This run uses the ASAP7 PDK with modified .lib files. The gates' delay, capacitance and power values were changed, so the results differ from those of the original ASAP7. The other PDK files (.lef, .gds, wire RC) are unchanged.

$ cat config.mk
export PLATFORM = asap7
export DESIGN_NAME = mc_ctrl_flat
export DESIGN_NICKNAME = d
export VERILOG_FILES = /design/src/rtl/mc_ctrl_if.sv /design/src/rtl/mc_ctrl.sv /design/src/flat_wrapper.sv
export SDC_FILE = /design/constraint.sdc
export NUM_CORES = 1
export LEC_CHECK = 0
export ABC_AREA = 1
export BUFFER_PORTS_ARGS = -buffer_cell BUFx2_ASAP7_75t_R
export CAP_MARGIN = 20
export CORE_ASPECT_RATIO = 1.2
export CORE_UTILIZATION = 48
export CORNER = WC
export CTS_CLUSTER_SIZE = 28
export DETAILED_ROUTE_END_ITERATION = 6
export HOLD_SLACK_MARGIN = 8.0
export MAX_ROUTING_LAYER = M5
export PLACE_DENSITY = 0.74
export SLEW_MARGIN = 20
export SYNTH_ARGS = -nofsm -noshare
export SYNTH_HDL_FRONTEND = slang
export SYNTH_SLANG_ARGS = --single-unit
export WC_NLDM_LIB_FILES = /design/modified/asap7sc7p5t_AO_RVT_SS_nldm_211120.lib /design/modified/asap7sc7p5t_INVBUF_RVT_SS_nldm_220122.lib /design/modified/asap7sc7p5t_OA_RVT_SS_nldm_211120.lib /design/modified/asap7sc7p5t_SIMPLE_RVT_SS_nldm_211120.lib /design/modified/asap7sc7p5t_SEQ_RVT_SS_nldm_220123.lib
$ cat constraint.sdc
# times in ps, capacitances in fF
create_clock -name iClk -period 340 [get_ports iClk]
set_input_delay 68 -clock iClk [delete_from_list [all_inputs] [get_ports iClk]]
set_output_delay 68 -clock iClk [all_outputs]
set_load 0.5 [all_outputs]
$ cat src/rtl/mc_ctrl_if.sv
// mc_ctrl_if: opcode/status inputs and control strobes between the multicycle controller and its datapath
interface mc_ctrl_if #(parameter int OP_W = 6);
  logic [OP_W-1:0] iOpcode;
  logic [OP_W-1:0] iFunct;
  logic            iMemReady;
  logic            iAluZero;
  logic            oIR_en;
  logic            oMDR_en;
  logic            oRF_Write;
  logic            oPC_en;
  logic            oMemRead;
  logic            oMemWrite;
  logic            oAddrSel;
  logic [OP_W-1:0] oALU_op;
  logic            oHalt;
  logic            oFault;
  modport master (
    output iOpcode, iFunct, iMemReady, iAluZero,
    input  oIR_en, oMDR_en, oRF_Write, oPC_en, oMemRead, oMemWrite, oAddrSel, oALU_op, oHalt, oFault
  );
  modport slave (
    input  iOpcode, iFunct, iMemReady, iAluZero,
    output oIR_en, oMDR_en, oRF_Write, oPC_en, oMemRead, oMemWrite, oAddrSel, oALU_op, oHalt, oFault
  );
endinterface

$ cat src/rtl/mc_ctrl.sv
// mc_ctrl: multicycle CPU control FSM with memory wait timeout, sticky halt and fault
module mc_ctrl #(
  parameter int OP_W        = 6,
  parameter int MEM_TIMEOUT = 16
) (
  input  logic     iClk,
  input  logic     nRst,
  mc_ctrl_if.slave bus
);
  typedef enum logic [2:0] {FETCH, DECODE, EXEC, MEM, WB, HALT, FAULT} state_t;
  localparam logic [OP_W-1:0] OP_R    = '0;
  localparam logic [OP_W-1:0] OP_LW   = OP_W'('h23);
  localparam logic [OP_W-1:0] OP_SW   = OP_W'('h2B);
  localparam logic [OP_W-1:0] OP_BEQ  = OP_W'('h04);
  localparam logic [OP_W-1:0] OP_HLT  = OP_W'('h3F);
  localparam logic [OP_W-1:0] ALU_ADD = OP_W'('h20);
  localparam logic [OP_W-1:0] ALU_SUB = OP_W'('h22);
  // the fault fires on the wait cycle that carries the counter to MEM_TIMEOUT
  localparam logic [7:0]      WAIT_LAST = 8'(MEM_TIMEOUT - 1);
  state_t     r_state;
  state_t     w_next;
  logic       r_run;
  logic [7:0] r_wait;
  logic       w_r;
  logic       w_ld;
  logic       w_st;
  logic       w_beq;
  logic       w_hlt;
  logic       w_req;
  logic       w_timeout;
  assign w_r       = bus.iOpcode == OP_R;
  assign w_ld      = bus.iOpcode == OP_LW;
  assign w_st      = bus.iOpcode == OP_SW;
  assign w_beq     = bus.iOpcode == OP_BEQ;
  assign w_hlt     = bus.iOpcode == OP_HLT;
  assign w_req     = r_run && (r_state == FETCH || (r_state == MEM && (w_ld || w_st)));
  assign w_timeout = !bus.iMemReady && r_wait == WAIT_LAST;
  assign bus.oALU_op = w_r ? bus.iFunct : (w_ld || w_st) ? ALU_ADD : w_beq ? ALU_SUB : '0;
  assign bus.oHalt   = r_state == HALT;
  assign bus.oFault  = r_state == FAULT;
  // next state and strobes; r_run keeps everything quiet until the first edge out of reset
  always_comb begin
    w_next        = r_state;
    bus.oIR_en    = 1'b0;
    bus.oMDR_en   = 1'b0;
    bus.oRF_Write = 1'b0;
    bus.oPC_en    = 1'b0;
    bus.oMemRead  = 1'b0;
    bus.oMemWrite = 1'b0;
    bus.oAddrSel  = 1'b0;
    if (r_run) begin
      case (r_state)
        FETCH: begin
          bus.oMemRead = 1'b1;
          bus.oIR_en   = bus.iMemReady;
          bus.oPC_en   = bus.iMemReady;
          w_next       = bus.iMemReady ? DECODE : w_timeout ? FAULT : FETCH;
        end
        DECODE: w_next = (w_r || w_ld || w_st || w_beq) ? EXEC : w_hlt ? HALT : FAULT;
        EXEC: begin
          bus.oPC_en = w_beq && bus.iAluZero;
          w_next     = w_r ? WB : (w_ld || w_st) ? MEM : w_beq ? FETCH : FAULT;
        end
        MEM: begin
          bus.oAddrSel  = 1'b1;
          bus.oMemRead  = w_ld;
          bus.oMemWrite = w_st;
          bus.oMDR_en   = w_ld && bus.iMemReady;
          w_next        = !(w_ld || w_st) ? FAULT : bus.iMemReady ? (w_ld ? WB : FETCH) : w_timeout ? FAULT : MEM;
        end
        WB: begin
          bus.oRF_Write = 1'b1;
          w_next        = FETCH;
        end
        default: w_next = r_state;
      endcase
    end
  end
  // state, run flag and wait counter; the counter only survives while a request is stalled
  always_ff @(posedge iClk or negedge nRst) begin
    if (!nRst) begin
      r_state <= FETCH;
      r_run   <= 1'b0;
      r_wait  <= '0;
    end else begin
      r_state <= w_next;
      r_run   <= 1'b1;
      r_wait  <= (w_req && !bus.iMemReady) ? r_wait + 8'd1 : '0;
    end
  end
endmodule

$ cat src/flat_wrapper.sv
// flat-port wrapper written by rule: the top's interface ports become plain ports
module mc_ctrl_flat 
#(
  parameter int OP_W        = 6,
  parameter int MEM_TIMEOUT = 16
)
  (iClk, nRst, bus_iOpcode, bus_iFunct, bus_iMemReady, bus_iAluZero, bus_oIR_en, bus_oMDR_en, bus_oRF_Write, bus_oPC_en, bus_oMemRead, bus_oMemWrite, bus_oAddrSel, bus_oALU_op, bus_oHalt, bus_oFault);
  mc_ctrl_if #(.OP_W(OP_W)) bus_i ();
  input  logic iClk;
  input  logic nRst;
  input wire logic [$bits(bus_i.iOpcode)-1:0] bus_iOpcode;
  input wire logic [$bits(bus_i.iFunct)-1:0] bus_iFunct;
  input wire logic [$bits(bus_i.iMemReady)-1:0] bus_iMemReady;
  input wire logic [$bits(bus_i.iAluZero)-1:0] bus_iAluZero;
  output wire logic [$bits(bus_i.oIR_en)-1:0] bus_oIR_en;
  output wire logic [$bits(bus_i.oMDR_en)-1:0] bus_oMDR_en;
  output wire logic [$bits(bus_i.oRF_Write)-1:0] bus_oRF_Write;
  output wire logic [$bits(bus_i.oPC_en)-1:0] bus_oPC_en;
  output wire logic [$bits(bus_i.oMemRead)-1:0] bus_oMemRead;
  output wire logic [$bits(bus_i.oMemWrite)-1:0] bus_oMemWrite;
  output wire logic [$bits(bus_i.oAddrSel)-1:0] bus_oAddrSel;
  output wire logic [$bits(bus_i.oALU_op)-1:0] bus_oALU_op;
  output wire logic [$bits(bus_i.oHalt)-1:0] bus_oHalt;
  output wire logic [$bits(bus_i.oFault)-1:0] bus_oFault;
  assign bus_i.iOpcode = bus_iOpcode;
  assign bus_i.iFunct = bus_iFunct;
  assign bus_i.iMemReady = bus_iMemReady;
  assign bus_i.iAluZero = bus_iAluZero;
  assign bus_oIR_en = bus_i.oIR_en;
  assign bus_oMDR_en = bus_i.oMDR_en;
  assign bus_oRF_Write = bus_i.oRF_Write;
  assign bus_oPC_en = bus_i.oPC_en;
  assign bus_oMemRead = bus_i.oMemRead;
  assign bus_oMemWrite = bus_i.oMemWrite;
  assign bus_oAddrSel = bus_i.oAddrSel;
  assign bus_oALU_op = bus_i.oALU_op;
  assign bus_oHalt = bus_i.oHalt;
  assign bus_oFault = bus_i.oFault;
  mc_ctrl #(.OP_W(OP_W), .MEM_TIMEOUT(MEM_TIMEOUT)) u_core (.iClk(iClk), .nRst(nRst), .bus(bus_i));
endmodule
$ cat asap7_excerpts/config.mk
# Some lines of asap7/config.mk
# The design's config.mk overrides what is set with ?=.
export DONT_USE_CELLS          = *x1p*_ASAP7* *xp*_ASAP7*
export DONT_USE_CELLS          += SDF* ICG*
export IO_PLACER_H             ?= M4
export IO_PLACER_V             ?= M5
export PLACE_DENSITY ?= 0.60
export MIN_ROUTING_LAYER       ?= M2
export MIN_CLK_ROUTING_LAYER   ?= M4
export MAX_ROUTING_LAYER       ?= M7
$ cat asap7_excerpts/tech.lef
# Some lines of asap7/lef/asap7_tech_1x_201209.lef
LAYER M2
  TYPE ROUTING ;
  DIRECTION HORIZONTAL ;
  WIDTH 0.018 ;
  PITCH 0.045 0.036 ;
END M2
LAYER M3
  TYPE ROUTING ;
  DIRECTION VERTICAL ;
  PITCH 0.036 ;
  WIDTH 0.018 ;
END M3
LAYER M4
  TYPE ROUTING ;
  DIRECTION HORIZONTAL ;
  PITCH 0.048 ;
  WIDTH 0.024 ;
END M4
LAYER M5
  TYPE ROUTING ;
  DIRECTION VERTICAL ;
  PITCH 0.048 ;
  WIDTH 0.024 ;
END M5
LAYER M6
  TYPE ROUTING ;
  DIRECTION HORIZONTAL ;
  PITCH 0.064 ;
  WIDTH 0.032 ;
END M6
LAYER M7
  TYPE ROUTING ;
  DIRECTION VERTICAL ;
  PITCH 0.064 ;
  WIDTH 0.032 ;
  TYPE ROUTING ;
  DIRECTION VERTICAL ;
END M7
# Some lines of asap7/lef/asap7sc7p5t_28_R_1x_220121a.lef
SITE asap7sc7p5t
  CLASS CORE ;
  SIZE 0.054 BY 0.270 ;
END asap7sc7p5t
$ cat asap7_excerpts/setRC.tcl
# Some lines of asap7/setRC.tcl
# kohm/um and fF/um, for estimates until the routed wires are extracted.
set_layer_rc -layer M2 -resistance 4.62311E-02 -capacitance 1.84542E-01
set_layer_rc -layer M3 -resistance 3.63251E-02 -capacitance 1.53955E-01
set_layer_rc -layer M4 -resistance 2.03083E-02 -capacitance 1.89434E-01
set_layer_rc -layer M5 -resistance 1.93005E-02 -capacitance 1.71593E-01
set_layer_rc -layer M6 -resistance 1.18619E-02 -capacitance 1.76146E-01
set_layer_rc -layer M7 -resistance 1.25311E-02 -capacitance 1.47030E-01
set_wire_rc -signal -resistance 3.23151E-02 -capacitance 1.73323E-01
set_wire_rc -clock -resistance 5.13971E-02 -capacitance 1.44549E-01
$ cat asap7_excerpts/modified/cells.lib
/* Modified .lib (not the original ASAP7 values) */
/* Excerpt of the modified library that the flow read. Cells: for some kinds of gate, the type with
   the most instances after synthesis of the first run. It also covers part of the worst setup path
   after layout of the first run. Some of that path's arcs have their delay table, with only the
   index points near the path's slews and loads. Further tables are examples, with their first few
   index points only. Units and nominal conditions, the same in each file, are given once. Other
   cells, attributes and tables are omitted. */
/* /design/modified/asap7sc7p5t_AO_RVT_SS_nldm_211120.lib (modified) */
library (asap7sc7p5t_AO_RVT_SS_nldm_211120) {
  delay_model : table_lookup;
  capacitive_load_unit (1,ff);
  leakage_power_unit : "1pW";
  time_unit : "1ps";
  voltage_unit : "1V";
  nom_voltage : 0.63;
  lu_table_template (delay_template_7x7_x1) {
    variable_1 : input_net_transition;
    variable_2 : total_output_net_capacitance;
  }
  power_lut_template (power_template_7x7_x1) {
    variable_1 : input_transition_time;
    variable_2 : total_output_net_capacitance;
  }
  cell (AO21x1_ASAP7_75t_R) {
    area : 0.08748;
    pin (Y) {
      direction : output;
      function : "(A1 * A2) + (B)";
      timing () {
        related_pin : "A1";
        timing_sense : positive_unate;
        timing_type : combinational;
        cell_rise (delay_template_7x7_x1) {
          index_1 ("20, 40");
          index_2 ("0.72, 1.44");
          values ( \
            "29.3421, 34.7386", \
            "33.8702, 39.3343" \
          );
        }
      }
    }
    pin (A1) {
      direction : input;
      capacitance : 0.499071;
    }
    pin (A2) {
      direction : input;
      capacitance : 0.512404;
    }
    pin (B) {
      direction : input;
      capacitance : 0.513267;
    }
  }
  cell (AOI21x1_ASAP7_75t_R) {
    area : 0.11664;
    leakage_power () {
      value : 1284.23;
    }
    pin (Y) {
      direction : output;
      function : "(!A1 * !B) + (!A2 * !B)";
      internal_power () {
        related_pin : "B";
        when : "(!A1 * !A2)";
        rise_power (power_template_7x7_x1) {
          index_1 ("5, 10, 20");
          index_2 ("0.36, 0.72, 1.44");
          values ( \
            "0.152496, 0.154363, 0.156179", \
            "0.149867, 0.150858, 0.153428", \
            "0.146834, 0.147809, 0.148945" \
          );
        }
      }
    }
    pin (A1) {
      direction : input;
      capacitance : 0.998566;
    }
    pin (A2) {
      direction : input;
      capacitance : 0.858791;
    }
    pin (B) {
      direction : input;
      capacitance : 1.03436;
    }
  }
}
/* /design/modified/asap7sc7p5t_INVBUF_RVT_SS_nldm_220122.lib (modified) */
library (asap7sc7p5t_INVBUF_RVT_SS_nldm_211120) {
  lu_table_template (delay_template_7x7_x1) {
    variable_1 : input_net_transition;
    variable_2 : total_output_net_capacitance;
  }
  cell (BUFx3_ASAP7_75t_R) {
    area : 0.08748;
    pin (Y) {
      direction : output;
      function : "A";
      timing () {
        related_pin : "A";
        timing_sense : positive_unate;
        timing_type : combinational;
        cell_rise (delay_template_7x7_x1) {
          index_1 ("10, 20, 40, 80, 160");
          index_2 ("1.44, 2.88");
          values ( \
            "28.5295, 33.1153", \
            "33.1146, 37.6701", \
            "41.2953, 45.9032", \
            "53.1315, 57.9295", \
            "69.5755, 74.8551" \
          );
        }
      }
    }
    pin (A) {
      direction : input;
      capacitance : 0.752265;
    }
  }
  cell (INVx1_ASAP7_75t_R) {
    area : 0.04374;
    leakage_power () {
      value : 452.581;
    }
    pin (Y) {
      direction : output;
      function : "!A";
      timing () {
        related_pin : "A";
        timing_sense : negative_unate;
        timing_type : combinational;
        cell_rise (delay_template_7x7_x1) {
          index_1 ("5, 10");
          index_2 ("0.72, 1.44, 2.88");
          values ( \
            "8.84307, 13.0147, 21.252", \
            "10.4179, 14.6183, 22.8651" \
          );
        }
      }
    }
    pin (A) {
      direction : input;
      capacitance : 0.71767;
    }
  }
}
/* /design/modified/asap7sc7p5t_OA_RVT_SS_nldm_211120.lib (modified) */
library (asap7sc7p5t_OA_RVT_SS_nldm_211120) {
  lu_table_template (delay_template_7x7_x1) {
    variable_1 : input_net_transition;
    variable_2 : total_output_net_capacitance;
  }
  cell (OAI21x1_ASAP7_75t_R) {
    area : 0.11664;
    leakage_power () {
      value : 1183.71;
    }
    pin (Y) {
      direction : output;
      function : "(!A1 * !A2) + (!B)";
      timing () {
        related_pin : "A1";
        timing_sense : negative_unate;
        timing_type : combinational;
        cell_rise (delay_template_7x7_x1) {
          index_1 ("5, 10");
          index_2 ("0.72, 1.44");
          values ( \
            "14.8099, 19.3925", \
            "16.1924, 20.7534" \
          );
        }
      }
    }
    pin (A1) {
      direction : input;
      capacitance : 1.22361;
    }
    pin (A2) {
      direction : input;
      capacitance : 1.0405;
    }
    pin (B) {
      direction : input;
      capacitance : 1.3894;
    }
  }
}
/* /design/modified/asap7sc7p5t_SIMPLE_RVT_SS_nldm_211120.lib (modified) */
library (asap7sc7p5t_SIMPLE_RVT_SS_nldm_211120) {
  lu_table_template (delay_template_7x7_x1) {
    variable_1 : input_net_transition;
    variable_2 : total_output_net_capacitance;
  }
  power_lut_template (power_template_7x7_x1) {
    variable_1 : input_transition_time;
    variable_2 : total_output_net_capacitance;
  }
  cell (AND2x2_ASAP7_75t_R) {
    area : 0.08748;
    leakage_power () {
      value : 1558.34;
    }
    pin (Y) {
      direction : output;
      function : "(A * B)";
      internal_power () {
        related_pin : "B";
        rise_power (power_template_7x7_x1) {
          index_1 ("5, 10");
          index_2 ("1.44, 2.88");
          values ( \
            "0.143013, 0.149245", \
            "0.141264, 0.147083" \
          );
        }
      }
    }
    pin (A) {
      direction : input;
      capacitance : 0.438546;
    }
    pin (B) {
      direction : input;
      capacitance : 0.48058;
    }
  }
  cell (AND4x2_ASAP7_75t_R) {
    area : 0.11664;
    pin (Y) {
      direction : output;
      function : "(A * B * C * D)";
      timing () {
        related_pin : "A";
        timing_sense : positive_unate;
        timing_type : combinational;
        cell_rise (delay_template_7x7_x1) {
          index_1 ("20, 40");
          index_2 ("1.44, 2.88, 5.76");
          values ( \
            "55.6065, 63.6138, 76.6023", \
            "61.7866, 69.7524, 82.7592" \
          );
        }
      }
    }
    pin (A) {
      direction : input;
      capacitance : 0.54088;
    }
    pin (B) {
      direction : input;
      capacitance : 0.499942;
    }
    pin (C) {
      direction : input;
      capacitance : 0.496386;
    }
    pin (D) {
      direction : input;
      capacitance : 0.513705;
    }
  }
  cell (NAND2x2_ASAP7_75t_R) {
    area : 0.1458;
    leakage_power () {
      value : 1060.69;
    }
    pin (Y) {
      direction : output;
      function : "(!A) + (!B)";
      timing () {
        related_pin : "A";
        timing_sense : negative_unate;
        timing_type : combinational;
        cell_rise (delay_template_7x7_x1) {
          index_1 ("5, 10, 20");
          index_2 ("1.44, 2.88");
          values ( \
            "19.6222, 25.8604", \
            "21.7136, 28.048", \
            "26.4059, 32.6759" \
          );
        }
      }
    }
    pin (A) {
      direction : input;
      capacitance : 1.98825;
    }
    pin (B) {
      direction : input;
      capacitance : 2.12115;
    }
  }
  cell (NOR2x1_ASAP7_75t_R) {
    area : 0.08748;
    leakage_power () {
      value : 825.043;
    }
    pin (Y) {
      direction : output;
      function : "(!A * !B)";
      timing () {
        related_pin : "A";
        timing_sense : negative_unate;
        timing_type : combinational;
        cell_rise (delay_template_7x7_x1) {
          index_1 ("5, 10, 20");
          index_2 ("0.72, 1.44, 2.88");
          values ( \
            "15.4786, 20.6402, 30.8508", \
            "17.2902, 22.4902, 32.7427", \
            "20.4264, 25.6652, 35.9801" \
          );
        }
      }
    }
    pin (A) {
      direction : input;
      capacitance : 0.836782;
    }
    pin (B) {
      direction : input;
      capacitance : 0.850532;
    }
  }
  cell (OR4x1_ASAP7_75t_R) {
    area : 0.10206;
    leakage_power () {
      value : 754.053;
    }
    pin (Y) {
      direction : output;
      function : "(A) + (B) + (C) + (D)";
      timing () {
        related_pin : "A";
        timing_sense : positive_unate;
        timing_type : combinational;
        cell_rise (delay_template_7x7_x1) {
          index_1 ("5, 10, 20");
          index_2 ("0.72, 1.44");
          values ( \
            "19.7199, 24.7117", \
            "21.6369, 26.6297", \
            "25.2538, 30.257" \
          );
        }
      }
    }
    pin (A) {
      direction : input;
      capacitance : 0.493049;
    }
    pin (B) {
      direction : input;
      capacitance : 0.453793;
    }
    pin (C) {
      direction : input;
      capacitance : 0.450209;
    }
    pin (D) {
      direction : input;
      capacitance : 0.467202;
    }
  }
  cell (TIEHIx1_ASAP7_75t_R) {
    area : 0.04374;
    leakage_power () {
      value : 0.620686;
    }
    pin (H) {
      direction : output;
      function : "1";
    }
  }
  cell (XOR2x2_ASAP7_75t_R) {
    area : 0.16038;
    leakage_power () {
      value : 2172.41;
    }
    pin (Y) {
      direction : output;
      function : "(A * !B) + (!A * B)";
      timing () {
        related_pin : "A";
        timing_sense : positive_unate;
        timing_type : combinational;
        when : "!B";
        cell_rise (delay_template_7x7_x1) {
          index_1 ("5, 10");
          index_2 ("1.44, 2.88");
          values ( \
            "39.1999, 46.4454", \
            "40.9284, 48.1584" \
          );
        }
      }
    }
    pin (A) {
      direction : input;
      capacitance : 0.974343;
    }
    pin (B) {
      direction : input;
      capacitance : 1.03633;
    }
  }
}
/* /design/modified/asap7sc7p5t_SEQ_RVT_SS_nldm_220123.lib (modified) */
library (asap7sc7p5t_SEQ_RVT_SS_nldm_220123) {
  lu_table_template (delay_template_7x7) {
    variable_1 : input_net_transition;
    variable_2 : total_output_net_capacitance;
  }
  power_lut_template (passive_power_template_7x1) {
    variable_1 : input_transition_time;
  }
  cell (DFFASRHQNx1_ASAP7_75t_R) {
    area : 0.37908;
    leakage_power () {
      value : 3123.42;
    }
    pin (QN) {
      direction : output;
      function : "IQN";
      timing () {
        related_pin : "CLK";
        timing_sense : non_unate;
        timing_type : rising_edge;
        cell_rise (delay_template_7x7) {
          index_1 ("20, 40");
          index_2 ("2.88, 5.76, 11.52");
          values ( \
            "82.084, 99.9352, 130.969", \
            "87.6192, 105.477, 136.56" \
          );
        }
      }
    }
    pin (CLK) {
      direction : input;
      capacitance : 0.494739;
      internal_power () {
        when : "(!D * !RESETN * !SETN * !QN)";
        rise_power (passive_power_template_7x1) {
          index_1 ("5, 10");
          values ( \
            "0.227127, 0.225445" \
          );
        }
      }
    }
    pin (D) {
      direction : input;
      capacitance : 0.601705;
    }
    pin (RESETN) {
      direction : input;
      capacitance : 0.802588;
    }
    pin (SETN) {
      direction : input;
      capacitance : 1.17011;
    }
    ff (IQN,IQNN) {
      clear : "!SETN";
      clocked_on : "CLK";
      next_state : "!D";
      preset : "!RESETN";
    }
  }
}
The following results are with the modified .lib, not the original.
Cells and area after synthesis of the first run, for the excerpt's cell types
{"cell_type": "AND2x2", "count": 21, "area_um2": 1.837}
{"cell_type": "INVx1", "count": 19, "area_um2": 0.831}
{"cell_type": "DFFASRHQNx1", "count": 12, "area_um2": 4.549}
{"cell_type": "AOI21x1", "count": 9, "area_um2": 1.050}
{"cell_type": "OAI21x1", "count": 6, "area_um2": 0.700}
{"cell_type": "NOR2x1", "count": 6, "area_um2": 0.525}
{"cell_type": "XOR2x2", "count": 5, "area_um2": 0.802}
{"cell_type": "AO21x1", "count": 5, "area_um2": 0.437}
{"cell_type": "NAND2x2", "count": 2, "area_um2": 0.292}
{"cell_type": "AND4x2", "count": 1, "area_um2": 0.117}
{"cell_type": "OR4x1", "count": 1, "area_um2": 0.102}
{"cell_type": "TIEHIx1", "count": 1, "area_um2": 0.044}
{"cell_type": "other types (10)", "count": 28, "area_um2": 3.324}
{"cell_type": "all cells", "count": 116, "area_um2": 14.609}

Cell delays on the worst setup path of the routed design of the first run
Loads are pin plus wire capacitance. Wire resistance can move a delay away from a plain table lookup.
{"block": "layout_launch", "path_kind": "register -> output", "launch_clk_at_ps": 76.2}
{"cell_type": "DFFASRHQNx1", "arc": "CLK -> QN", "edge_in_out": "rise -> rise", "input_wire_delay_ps": 0.0, "in_slew_ps": 39.3, "fanout": 4, "load_cap_fF": 3.31, "cell_delay_ps": 90.0}
{"cell_type": "BUFx3", "arc": "A -> Y", "edge_in_out": "rise -> rise", "input_wire_delay_ps": 0.2, "in_slew_ps": 55.3, "fanout": 4, "load_cap_fF": 2.41, "cell_delay_ps": 48.9}
{"cell_type": "AND3x1", "arc": "B -> Y", "edge_in_out": "rise -> rise", "input_wire_delay_ps": 0.3, "in_slew_ps": 23.6, "fanout": 2, "load_cap_fF": 1.56, "cell_delay_ps": 48.4}
{"cell_type": "AND4x2", "arc": "A -> Y", "edge_in_out": "rise -> rise", "input_wire_delay_ps": 0.2, "in_slew_ps": 35.2, "fanout": 1, "load_cap_fF": 0.58, "cell_delay_ps": 55.5}
{"cell_type": "AO21x1", "arc": "A1 -> Y", "edge_in_out": "rise -> rise", "input_wire_delay_ps": 0.0, "in_slew_ps": 21.8, "fanout": 1, "load_cap_fF": 0.77, "cell_delay_ps": 30.1}
{"cell_type": "BUFx3", "arc": "A -> Y", "edge_in_out": "rise -> rise", "input_wire_delay_ps": 0.0, "in_slew_ps": 19.0, "fanout": 1, "load_cap_fF": 0.73, "cell_delay_ps": 30.4}
{"block": "layout_capture", "arrival_ps": 380.4, "required_time_ps": 272.0, "setup_slack_ps": -108.4}

The following results are with the modified .lib, not the original.
==> results of run 1 <==
[path summary, 6_finish.rpt]
path / slack, ps / to / depth (start not counted) / startpoint
setup / recovery: -108 / bus_oPC_en / 5 / u_core.r_state[0]$_DFFE_PN0P_
hold / removal: 9 / u_core.r_wait[0]$_DFF_PN0_ / 1 / nRst
setup reg to reg: -23 / u_core.r_state[1]$_DFFE_PN0P_ / 8 / u_core.r_state[1]$_DFFE_PN0P_
hold reg to reg: 93 / u_core.r_state[2]$_DFFE_PN0P_ / 2 / u_core.r_run$_DFF_PN0_
max in group asynchronous: 302 / u_core.r_state[0]$_DFFE_PN0P_ / 1 / nRst
min in group iClk: 65 / u_core.r_state[0]$_DFFE_PN0P_ / 3 / bus_iMemReady
[cells in the mapped netlist (all sizes together)]
library cell / number / area [µm²]
AND2: 21 / 1.84
INV: 19 / 0.831
AND3: 13 / 1.25
DFFASRHQN: 12 / 4.55
AOI21: 9 / 1.05
NOR2: 9 / 0.962
OAI21: 6 / 0.700
AO21: 5 / 0.437
XOR2: 5 / 0.802
NAND2: 4 / 0.467
AND4: 3 / 0.321
NOR3: 3 / 0.612
OA21: 3 / 0.306
AOI211: 1 / 0.175
OR4: 1 / 0.102
TIEHI: 1 / 0.0437
XNOR2: 1 / 0.160
[metrics by stage]
stage | setup WS, ps | area [µm²]
after CTS | -103 | 21.5
after floorplan | 0.695 | 15.2
after global routing | -124 | 22.0
after detailed placement | -44.0 | 20.3
final | -108 | 22.0
after global placement | -40.0 | 20.3
[per-layer routing]
metal / vias to the layer above / track usage / routed length [µm]
M1: 504 / - / -
M2: 632 / 0.140 / 109
M3: 59 / 0.152 / 157
M4: 9 / 0.0250 / 30
M5: 0 / 0.0217 / 8
M6: 0 / - / 0
M7: - / - / 0
[power groups by stage]
stage                     Combinational, mW  Sequential (mW)  Clock [mW]
final                                0.0891           0.0377      0.0199
after global routing                 0.0931           0.0381      0.0212
after CTS                            0.0830           0.0368      0.0202
after detailed placement             0.0734           0.0374           0
after global placement               0.0722           0.0371           0
after floorplan                      0.0442           0.0388           0
[flip-flops by register name (all words and copies together), names as in the netlist]
signal          cells
u_core.r_wait       8
u_core.r_run        1
u_core.r_state      3
[layout make-up]
class	count	area share
multi-input combinational	84	0.442
timing repair buffer	56	0.214
sequential	12	0.206
tap	44	0.0582
inverter	19	0.0437
tie	13	0.0258
clock buffer	3	0.00993
[kinds of logic (layout without fill, tap and decap cells)]
family / Yosys count / count (layout) / synth area share
compound gates: 24 / 24 / 0.183
xor+xnor: 6 / 6 / 0.0659
flops: 12 / 12 / 0.311
buf+inv: 19 / 78 / 0.0569
other cells: 1 / 13 / 0.00299
simple gates: 54 / 54 / 0.380
[what timing repair did]
action | in CTS | in global routing
setup endpoints to repair | 23 | 22
gates resized for setup | 28 | 16
pin swaps | 8 | 12
hold buffers | 0 | 0
setup buffers | 2 | 4
==> impl_results.md, run 1 <==
* Max_cap viols at 0
* Skew-Pair Late Insertion Delay at 76 ps
* Status: finished, violations left
* RSZ-0062 raised after global routing: yes
* Top-Level Pins at 31
* VDD IR max at 0.00360 V
* PortBufs at 30
* Worst slew margin at 0.671
* Critical-path cell list: BUFx3, AND3x1, AND4x2, AO21x1, BUFx3
* Fin. max-slew vios at 0
* Die width at between 7 and 8 µm
* Worst-path clk slew at a little under 40 ps
* Flop pwr share at 0.257
* Leak Pwr at 207 nW
* Core area at 29.5 µm²
* Tot Pwr at ~150 µW
* Crit path buf inv count at 2
* Crit path time final at 448 ps
* Clock power frac at 0.136
* Failing checks: setup timing
* Initial Utilization at 0.495
* Worst Path Arrival at 380 ps
* CTS tree: built
* CP Launch Type: flop
* Die area at 56.6 µm²
* Final Hold Vio Count at 0
* Worst setup margin at -108 ps
* Antenna diodes at 0
* Largest delay share family, worst path: simple AND/OR/NAND/NOR gates
* Drt pass-1 iters at 2
* Deepest clock path buffer count at 2
* Clock Skew at 5.44 ps
* Sequential share of the synthesized area at 0.311
* Cell count after synthesis at between 100 and 150
* Layout cell share with drive strength beyond 1 at 0.578
* Area taken by multi-input logic gates at 9.74 µm²
* ANT nets after route at 0
* Largest net degree at the start of global routing at 13
* Drt wl/cell at 1.32 µm
* GPL Wtd Cong at 0.555
* Reg area at 4.55 µm²
* Worst hold path type: input port to asynchronous set/reset pin
* Cell variety after synth at 22
* Die height at 8.04 µm
* Synthesized flop and latch total at 12
* DRT Wirelength at 305 µm
* Core Rows at 22
* Switching pwr at 57.0 µW
* GRT Resource Usage Total at 0.0909
* Number of setup violations in the final report at 21
* Post-Syn Area at 14.6 µm²
* Critical Path Fanout Max at 4
* Worst slew pin tran at 105 ps
* Fin crit share at 1.32
* Max Clk Rate at 2230 MHz
* Vias per cell at 5.21
* Sw Share at 0.389
* Fin cells at 231
* TritonCTS Sinks at 12
* Total number of vias at 1204
* Synth warn at 1
* Gr ovfl total at 0
* First-pass GRT wire length at between 500 and 600 µm
* Vias in the first global route at about 1200
* Setup tns final at -963 ps
* Most common cell after layout, fill and taps aside: BUFx2
* Placed cell count at 224
* Hold slack at 9.24 ps
* Syn avg cell area at 0.126 µm²
* Worst Setup End Kind: output pin
* Critical Path Most Common Cell: BUFx3
* Slowest cell on crit path: DFFASRHQNx1
* Delay of the slowest critical-path stage at 90 ps
* CTS H-tree depth at 1
* Internal Dissipation at 89.5 µW
* Worst Path Required at 272 ps
* Layout Utilization at 0.747
* Final nets at 205
* PD cells at ~6700 nW/µm²
* Root Driver: BUFx2
* CTS Buf Count at 3
* Comb pwr share at 0.607
* Crit Path Class: flop to output pin
* Most frequent cells in the layout: BUFx2, AND2x2, INVx1, TIEHIx1
* Drt drc at 0
* Fill cell count at 169
* Area grow syn2layout at 50.8%
* Post-DP HPWL at 255 µm
* First DRT Iteration DRCs at 32
Power figures use the tool's default switching activity.
==> inputs of run 2 (changes only) <==
--- a/config.mk
+++ b/config.mk
@@ -16,6 +16,7 @@
 export HOLD_SLACK_MARGIN = 8.0
 export MAX_ROUTING_LAYER = M5
 export PLACE_DENSITY = 0.74
+export SETUP_SLACK_MARGIN = 15.0
 export SLEW_MARGIN = 20
 export SYNTH_ARGS = -nofsm -noshare
 export SYNTH_HDL_FRONTEND = slang
The following results are with the modified .lib, not the original.
==> run 2 against run 1 <==
  * The flow still finishes with violations (setup timing)
  * Via count is 1.0% lower
  * Flip-flop and latch count is the same
  * Sequential power grew 2%
  * Clock power grew 60%
  * Critical path depth is 2 higher
  * Non-clock buffer count is the same
  * Design area up 1.7%
  * Die area unchanged
==> impl_results.md, run 2 (synthesis results as in run 1) <==
* Final nets at 205
* Leak Pwr at 217 nW
* Worst slew margin at 0.661
* Layout cell share with drive strength beyond 1 at 0.580
* Antenna diodes at 0
* R2R Setup Slk at -66 ps
* Biggest regs: u_core.r_wait x8, u_core.r_state x3, u_core.r_run x1
* M3 WL post-DR at 178 µm
* Die area at 56.6 µm²
* Drt drc at 0
* Final Hold Vio Count at 0
* RSZ-0062 raised after global routing: yes
* Worst Setup End Kind: output pin
* Worst Setup EP: bus_oMemRead
* ANT nets after route at 0
* Failing checks: setup timing
* Flop pwr share at 0.256
* Status: finished, violations left
* Root Driver: BUFx2
* Most frequent cells in the layout: BUFx2, INVx1, AND2x2, TIEHIx1, DFFASRHQNx1
* Critical Path Fanout Max at 7
* Hold slack at roughly 35 ps
* Delay of the slowest critical-path stage at 106 ps
* Vias per cell at 5.14
* Worst slew pin tran at 109 ps
* Core Rows at 22
* Fin. max-slew vios at 0
* Slowest cell on crit path: DFFASRHQNx1
* Initial Utilization at 0.495
* WL M2 at approximately 100 µm
* Drt wl/cell at roughly 1.4 µm
* Die width at between 7 and 8 µm
* Skew-Pair Late Insertion Delay at between 70 and 80 ps
* Max Clk Rate at 2280 MHz
* Gr ovfl total at 0
* GPL Wtd Cong at roughly 0.50
* Reg with most FFs: u_core.r_wait
* Drt pass-1 iters at 2
* Worst setup margin at -98.3 ps
* RR Startpoint: u_core.r_state[0]$_DFFE_PN0P_
* DR WL M4 at 30 µm
* GRT Resource Usage Total at 0.0937
* Sw Share at 0.376
* VDD IR max at 0.00329 V
* First DRT Iteration DRCs at 23
* CP startpoint: u_core.r_state[0]$_DFFE_PN0P_
* Internal Dissipation at 93.7 µW
* Tot Pwr at 151 µW
* Deepest clock path buffer count at 2
* Worst Path Arrival at 370 ps
* DRT Wirelength at around 320 µm
* Worst-path clk slew at 46 ps
* Worst hold path type: input port to asynchronous set/reset pin
* Crit Path Class: flop to output pin
* Fin cells at 232
* CP Launch Type: flop
* CTS H-tree depth at 1
* PortBufs at 30
* Worst R2R Path Depth at 9
* TritonCTS Sinks at 12
* Core area at 29.5 µm²
* Most common cell after layout, fill and taps aside: BUFx2
* Critical Path Most Common Cell: INVx2
* RR Endpoint: u_core.r_wait[4]$_DFF_PN0_
* CTS Buf Count at 3
* Top-Level Pins at 31
* Total number of vias at 1192
* PD cells at 6720 nW/µm²
* Max reg flops at 8
* Worst Path Required at 272 ps
* Die height at 8.04 µm
* Max_cap viols at 0
* Post-DP HPWL at 269 µm
* Clock power frac at 0.211
* CTS tree: built
* Clock Skew at 6.96 ps
* Critical-path cell list: INVx2, AND3x4, INVx2, NOR2x2, OAI21x1, AOI21x1, BUFx3
* Placed cell count at 221
* Vias in the first global route at around 1300
* Largest net degree at the start of global routing at 13
* Number of setup violations in the final report at 21
* Fin crit share at 1.29
* Switching pwr at 56.7 µW
* Crit path time final at 438 ps
* Comb pwr share at 0.533
* First-pass GRT wire length at 536 µm
* Area grow syn2layout at 53.3%
run 2: cell types whose count changed in the layout (fill, tap and decap cells not counted), sizes merged:
cell and change:
BUF +1
run 2: through the flow:
stage	util	TNS [ps]	setup slack (ps)	cell area, µm²
finish	0.759	-1376	-98.3	22.4
global route	0.759	-1657	-114	22.4
CTS	0.745	-1273	-98.1	22.0
detailed placement	0.682	-604	-43.9	20.1
global placement	0.682	-507	-39.5	20.1
floorplan	-	0	0.727	15.2
run 2: worst max-delay path, delay by kind of cell (launching register included):
kind	cells	cell delay [ps]
DFF	1	106
buffers and inverters	3	72
and+or+nand+nor	2	65
AOI/OAI and AO/OA	2	47
run 2: cell type report:
class,count,area [µm²]
clock buffer,4,0.394
fill,168,7.12
inverter,19,0.948
multi-input combinational,84,10.0
sequential,12,4.55
tap,44,1.28
tie,13,0.569
timing repair buffer,56,4.62
run 2: power by group through the flow:
stage | clock [mW] | sequential [mW] | combinational [mW]
final | 0.0318 | 0.0385 | 0.0803
after global routing | 0.0337 | 0.0388 | 0.0842
after CTS | 0.0322 | 0.0383 | 0.0779
after detailed placement | 0 | 0.0390 | 0.0707
after global placement | 0 | 0.0389 | 0.0698
after floorplan | 0 | 0.0396 | 0.0447
run 2: layer usage:
layer,share of wire,global-route usage
M2,0.32,0.133
M3,0.56,0.164
M4,0.094,0.0287
M5,0.022,0.0217
M6,0,-
M7,0,-
run 2: what timing repair did:
item                                   in CTS  in global routing
setup endpoints to repair                  26                 26
hold buffers                                1                  0
gates resized for setup                    32                  6
gates cloned                                0                  0
pin swaps                                  14                  9
endpoints found under the hold margin       7                  0
setup buffers                               4                  2
run 2: worst min-delay path by stage:
| stage | start | to | depth (start not counted) |
|---|---|---|---|
| finish | nRst | u_core.r_wait[5]$_DFF_PN0_ | 2 |
| global route | nRst | u_core.r_wait[5]$_DFF_PN0_ | 2 |
| detailed placement | u_core.r_run$_DFF_PN0_ | u_core.r_state[2]$_DFFE_PN0P_ | 2 |
| CTS | nRst | u_core.r_wait[5]$_DFF_PN0_ | 2 |
| global placement | u_core.r_run$_DFF_PN0_ | u_core.r_state[2]$_DFFE_PN0P_ | 2 |
| floorplan | nRst | u_core.r_run$_DFF_PN0_ | 0 |
==> inputs of run 3 (changes only) <==
--- a/config.mk
+++ b/config.mk
@@ -15,7 +15,7 @@
 export DETAILED_ROUTE_END_ITERATION = 6
 export HOLD_SLACK_MARGIN = 8.0
 export MAX_ROUTING_LAYER = M5
-export PLACE_DENSITY = 0.74
+export PLACE_DENSITY = 0.77
 export SETUP_SLACK_MARGIN = 15.0
 export SLEW_MARGIN = 20
 export SYNTH_ARGS = -nofsm -noshare
The following results are with the modified .lib, not the original.
==> run 3 against run 2 <==
  * The flow still finishes with violations (setup timing)
  * Die area stayed put
  * Routed wire length rose by 9.4%
  * Clock skew decreased by 0.58 ps
  * Core utilization rose by 4.0 points
  * Total power is 8.0% higher
  * Design area is 5.3% higher
  * Highest routed layer unchanged
==> impl_results.md, run 3 (synthesis results as in run 1) <==
* CTS tree: built
* Gr ovfl total at 0
* M3 WL post-DR at 193 µm
* PD cells at 6890 nW/µm²
* TritonCTS Sinks at 12
* Most frequent cells in the layout: BUFx2, BUFx3, AND2x2, TIEHIx1
* Failing checks: setup timing
* Worst slew margin at 0.663
* Biggest regs: u_core.r_wait x8, u_core.r_state x3, u_core.r_run x1
* Critical Path Fanout Max at 4
* Vias per cell at about 5.3
* VDD IR max at between 0.003 and 0.004 V
* Worst Setup End Kind: output pin
* GPL Wtd Cong at roughly 0.50
* CTS H-tree depth at 1
* Placed cell count at 222
* Crit Path Class: flop to output pin
* Layout Utilization at 0.799
* First DRT Iteration DRCs at 25
* Antenna diodes at 0
* Largest net degree at the start of global routing at 13
* Drt wl/cell at 1.48 µm
* Status: finished, violations left
* Most common cell after layout, fill and taps aside: BUFx2
* DR WL M4 at 24 µm
* Worst-path clk slew at 45 ps
* Placed cell area at 20.3 µm²
* Vias in the first global route at 1248
* GRT Resource Usage Total at 0.0962
* Max Clk Rate at 2290 MHz
* Area grow syn2layout at 61.4%
* Worst slew pin tran at between 100 and 150 ps
* Root Driver: BUFx2
* Tot Pwr at 163 µW
* Total number of vias at 1253
* Initial Utilization at 0.495
* ANT nets after route at 0
* Fin crit share at 1.28
* Hold slack at ~36 ps
* Worst Path Required at 272 ps
* Worst Path Arrival at ~370 ps
* Skew-Pair Late Insertion Delay at 79 ps
* Final nets at 209
* RSZ-0062 raised after global routing: yes
* CP Launch Type: flop
* Final Hold Vio Count at 0
* Max reg flops at 8
* Critical-path cell list: INVx2, AND3x1, AND4x2, AO21x1, BUFx3
* Die height at 8.04 µm
* Top-Level Pins at 31
* Setup tns final at -1183 ps
* PortBufs at 30
* Worst setup margin at -95.8 ps
* Crit path buf inv count at 2
* Fin cells at 236
* Clock Skew at 6.38 ps
* Slowest cell on crit path: DFFASRHQNx1
* Layout cell share with drive strength beyond 1 at 0.604
* First-pass GRT wire length at 547 µm
* Drt drc at 0
* CTS Buf Count at 3
* Core Rows at 22
* Leak Pwr at 246 nW
* Core area at about 30 µm²
* Max_cap viols at 0
* Deepest clock path buffer count at 2
* Drt pass-1 iters at 2
* Worst slack at placement at -44.7 ps
* Fill cell count at approximately 140
* Delay of the slowest critical-path stage at roughly 97 ps
* Post-DP HPWL at 255 µm
* Number of setup violations in the final report at 21
* Largest delay share family, worst path: simple AND/OR/NAND/NOR gates
* Fin. max-slew vios at 0
* Worst hold path type: input port to asynchronous set/reset pin
* Die area at around 57 µm²
* Reg with most FFs: u_core.r_wait
* Die width at ~7 µm
* Crit path time final at 436 ps
* Design area at 23.6 µm²
* DRT Wirelength at 350 µm
* WL M2 at 124 µm
## run 3: changes by cell type in the layout (fill, tap and decap cells not counted), sizes merged
cell  previous run  this run
BUF             60        64
## run 3: what timing repair did
item / CTS / global route
endpoints found under the hold margin: 12 / 0
setup buffers: 8 / 4
gates cloned: 0 / 0
gates resized for setup: 48 / 15
hold buffers: 1 / 0
endpoints found under the setup margin: 26 / 26
pin swaps: 12 / 9
## run 3: worst paths after layout
path / start / to / slack, ps / cells past startpoint
worst max-delay path: u_core.r_state[1]$_DFFE_PN0P_ / bus_oPC_en / -96 / 5
worst min-delay path: nRst / u_core.r_wait[3]$_DFF_PN0_ / 36 / 2
worst max register to register: u_core.r_state[1]$_DFFE_PN0P_ / u_core.r_wait[2]$_DFF_PN0_ / -62 / 9
worst min register to register: u_core.r_run$_DFF_PN0_ / u_core.r_state[2]$_DFFE_PN0P_ / 96 / 2
max in group asynchronous: nRst / u_core.r_run$_DFF_PN0_ / 272 / 2
min in group iClk: bus_iMemReady / u_core.r_state[0]$_DFFE_PN0P_ / 61 / 3
## run 3: area by class of cell
cell class                      instances  area (µm²)  share of cell area
Clock buffer                            4       0.394              0.0167
Tie cell                               13       0.569              0.0241
Inverter                               19        1.02              0.0433
Multi-Input combinational cell         84        10.1               0.430
Tap cell                               44        1.28              0.0544
Sequential cell                        12        4.55               0.193
Timing Repair Buffer                   60        5.61               0.238
## run 3: where the power goes
part	internal (mW)	total (mW)	switching, mW
clock network	0.0200	0.0318	0.0118
registers	0.0311	0.0374	0.00629
logic	0.0508	0.0934	0.0423
## run 3: worst reg2reg max path: stages, from the launching register on
cell and delay [ps]:
DFFASRHQNx1 97, INVx2 23, AND3x4 49, INVx3 14, NOR2x2 18, OAI21x1 21, BUFx2 47, BUFx3 36
NOR2x2 32, AND2x2 44
## run 3: per-layer routing
layer,global-route usage,share of wire
M7,-,0
M6,-,0
M5,0.0267,0.023
M4,0.0176,0.069
M3,0.162,0.55
M2,0.152,0.35
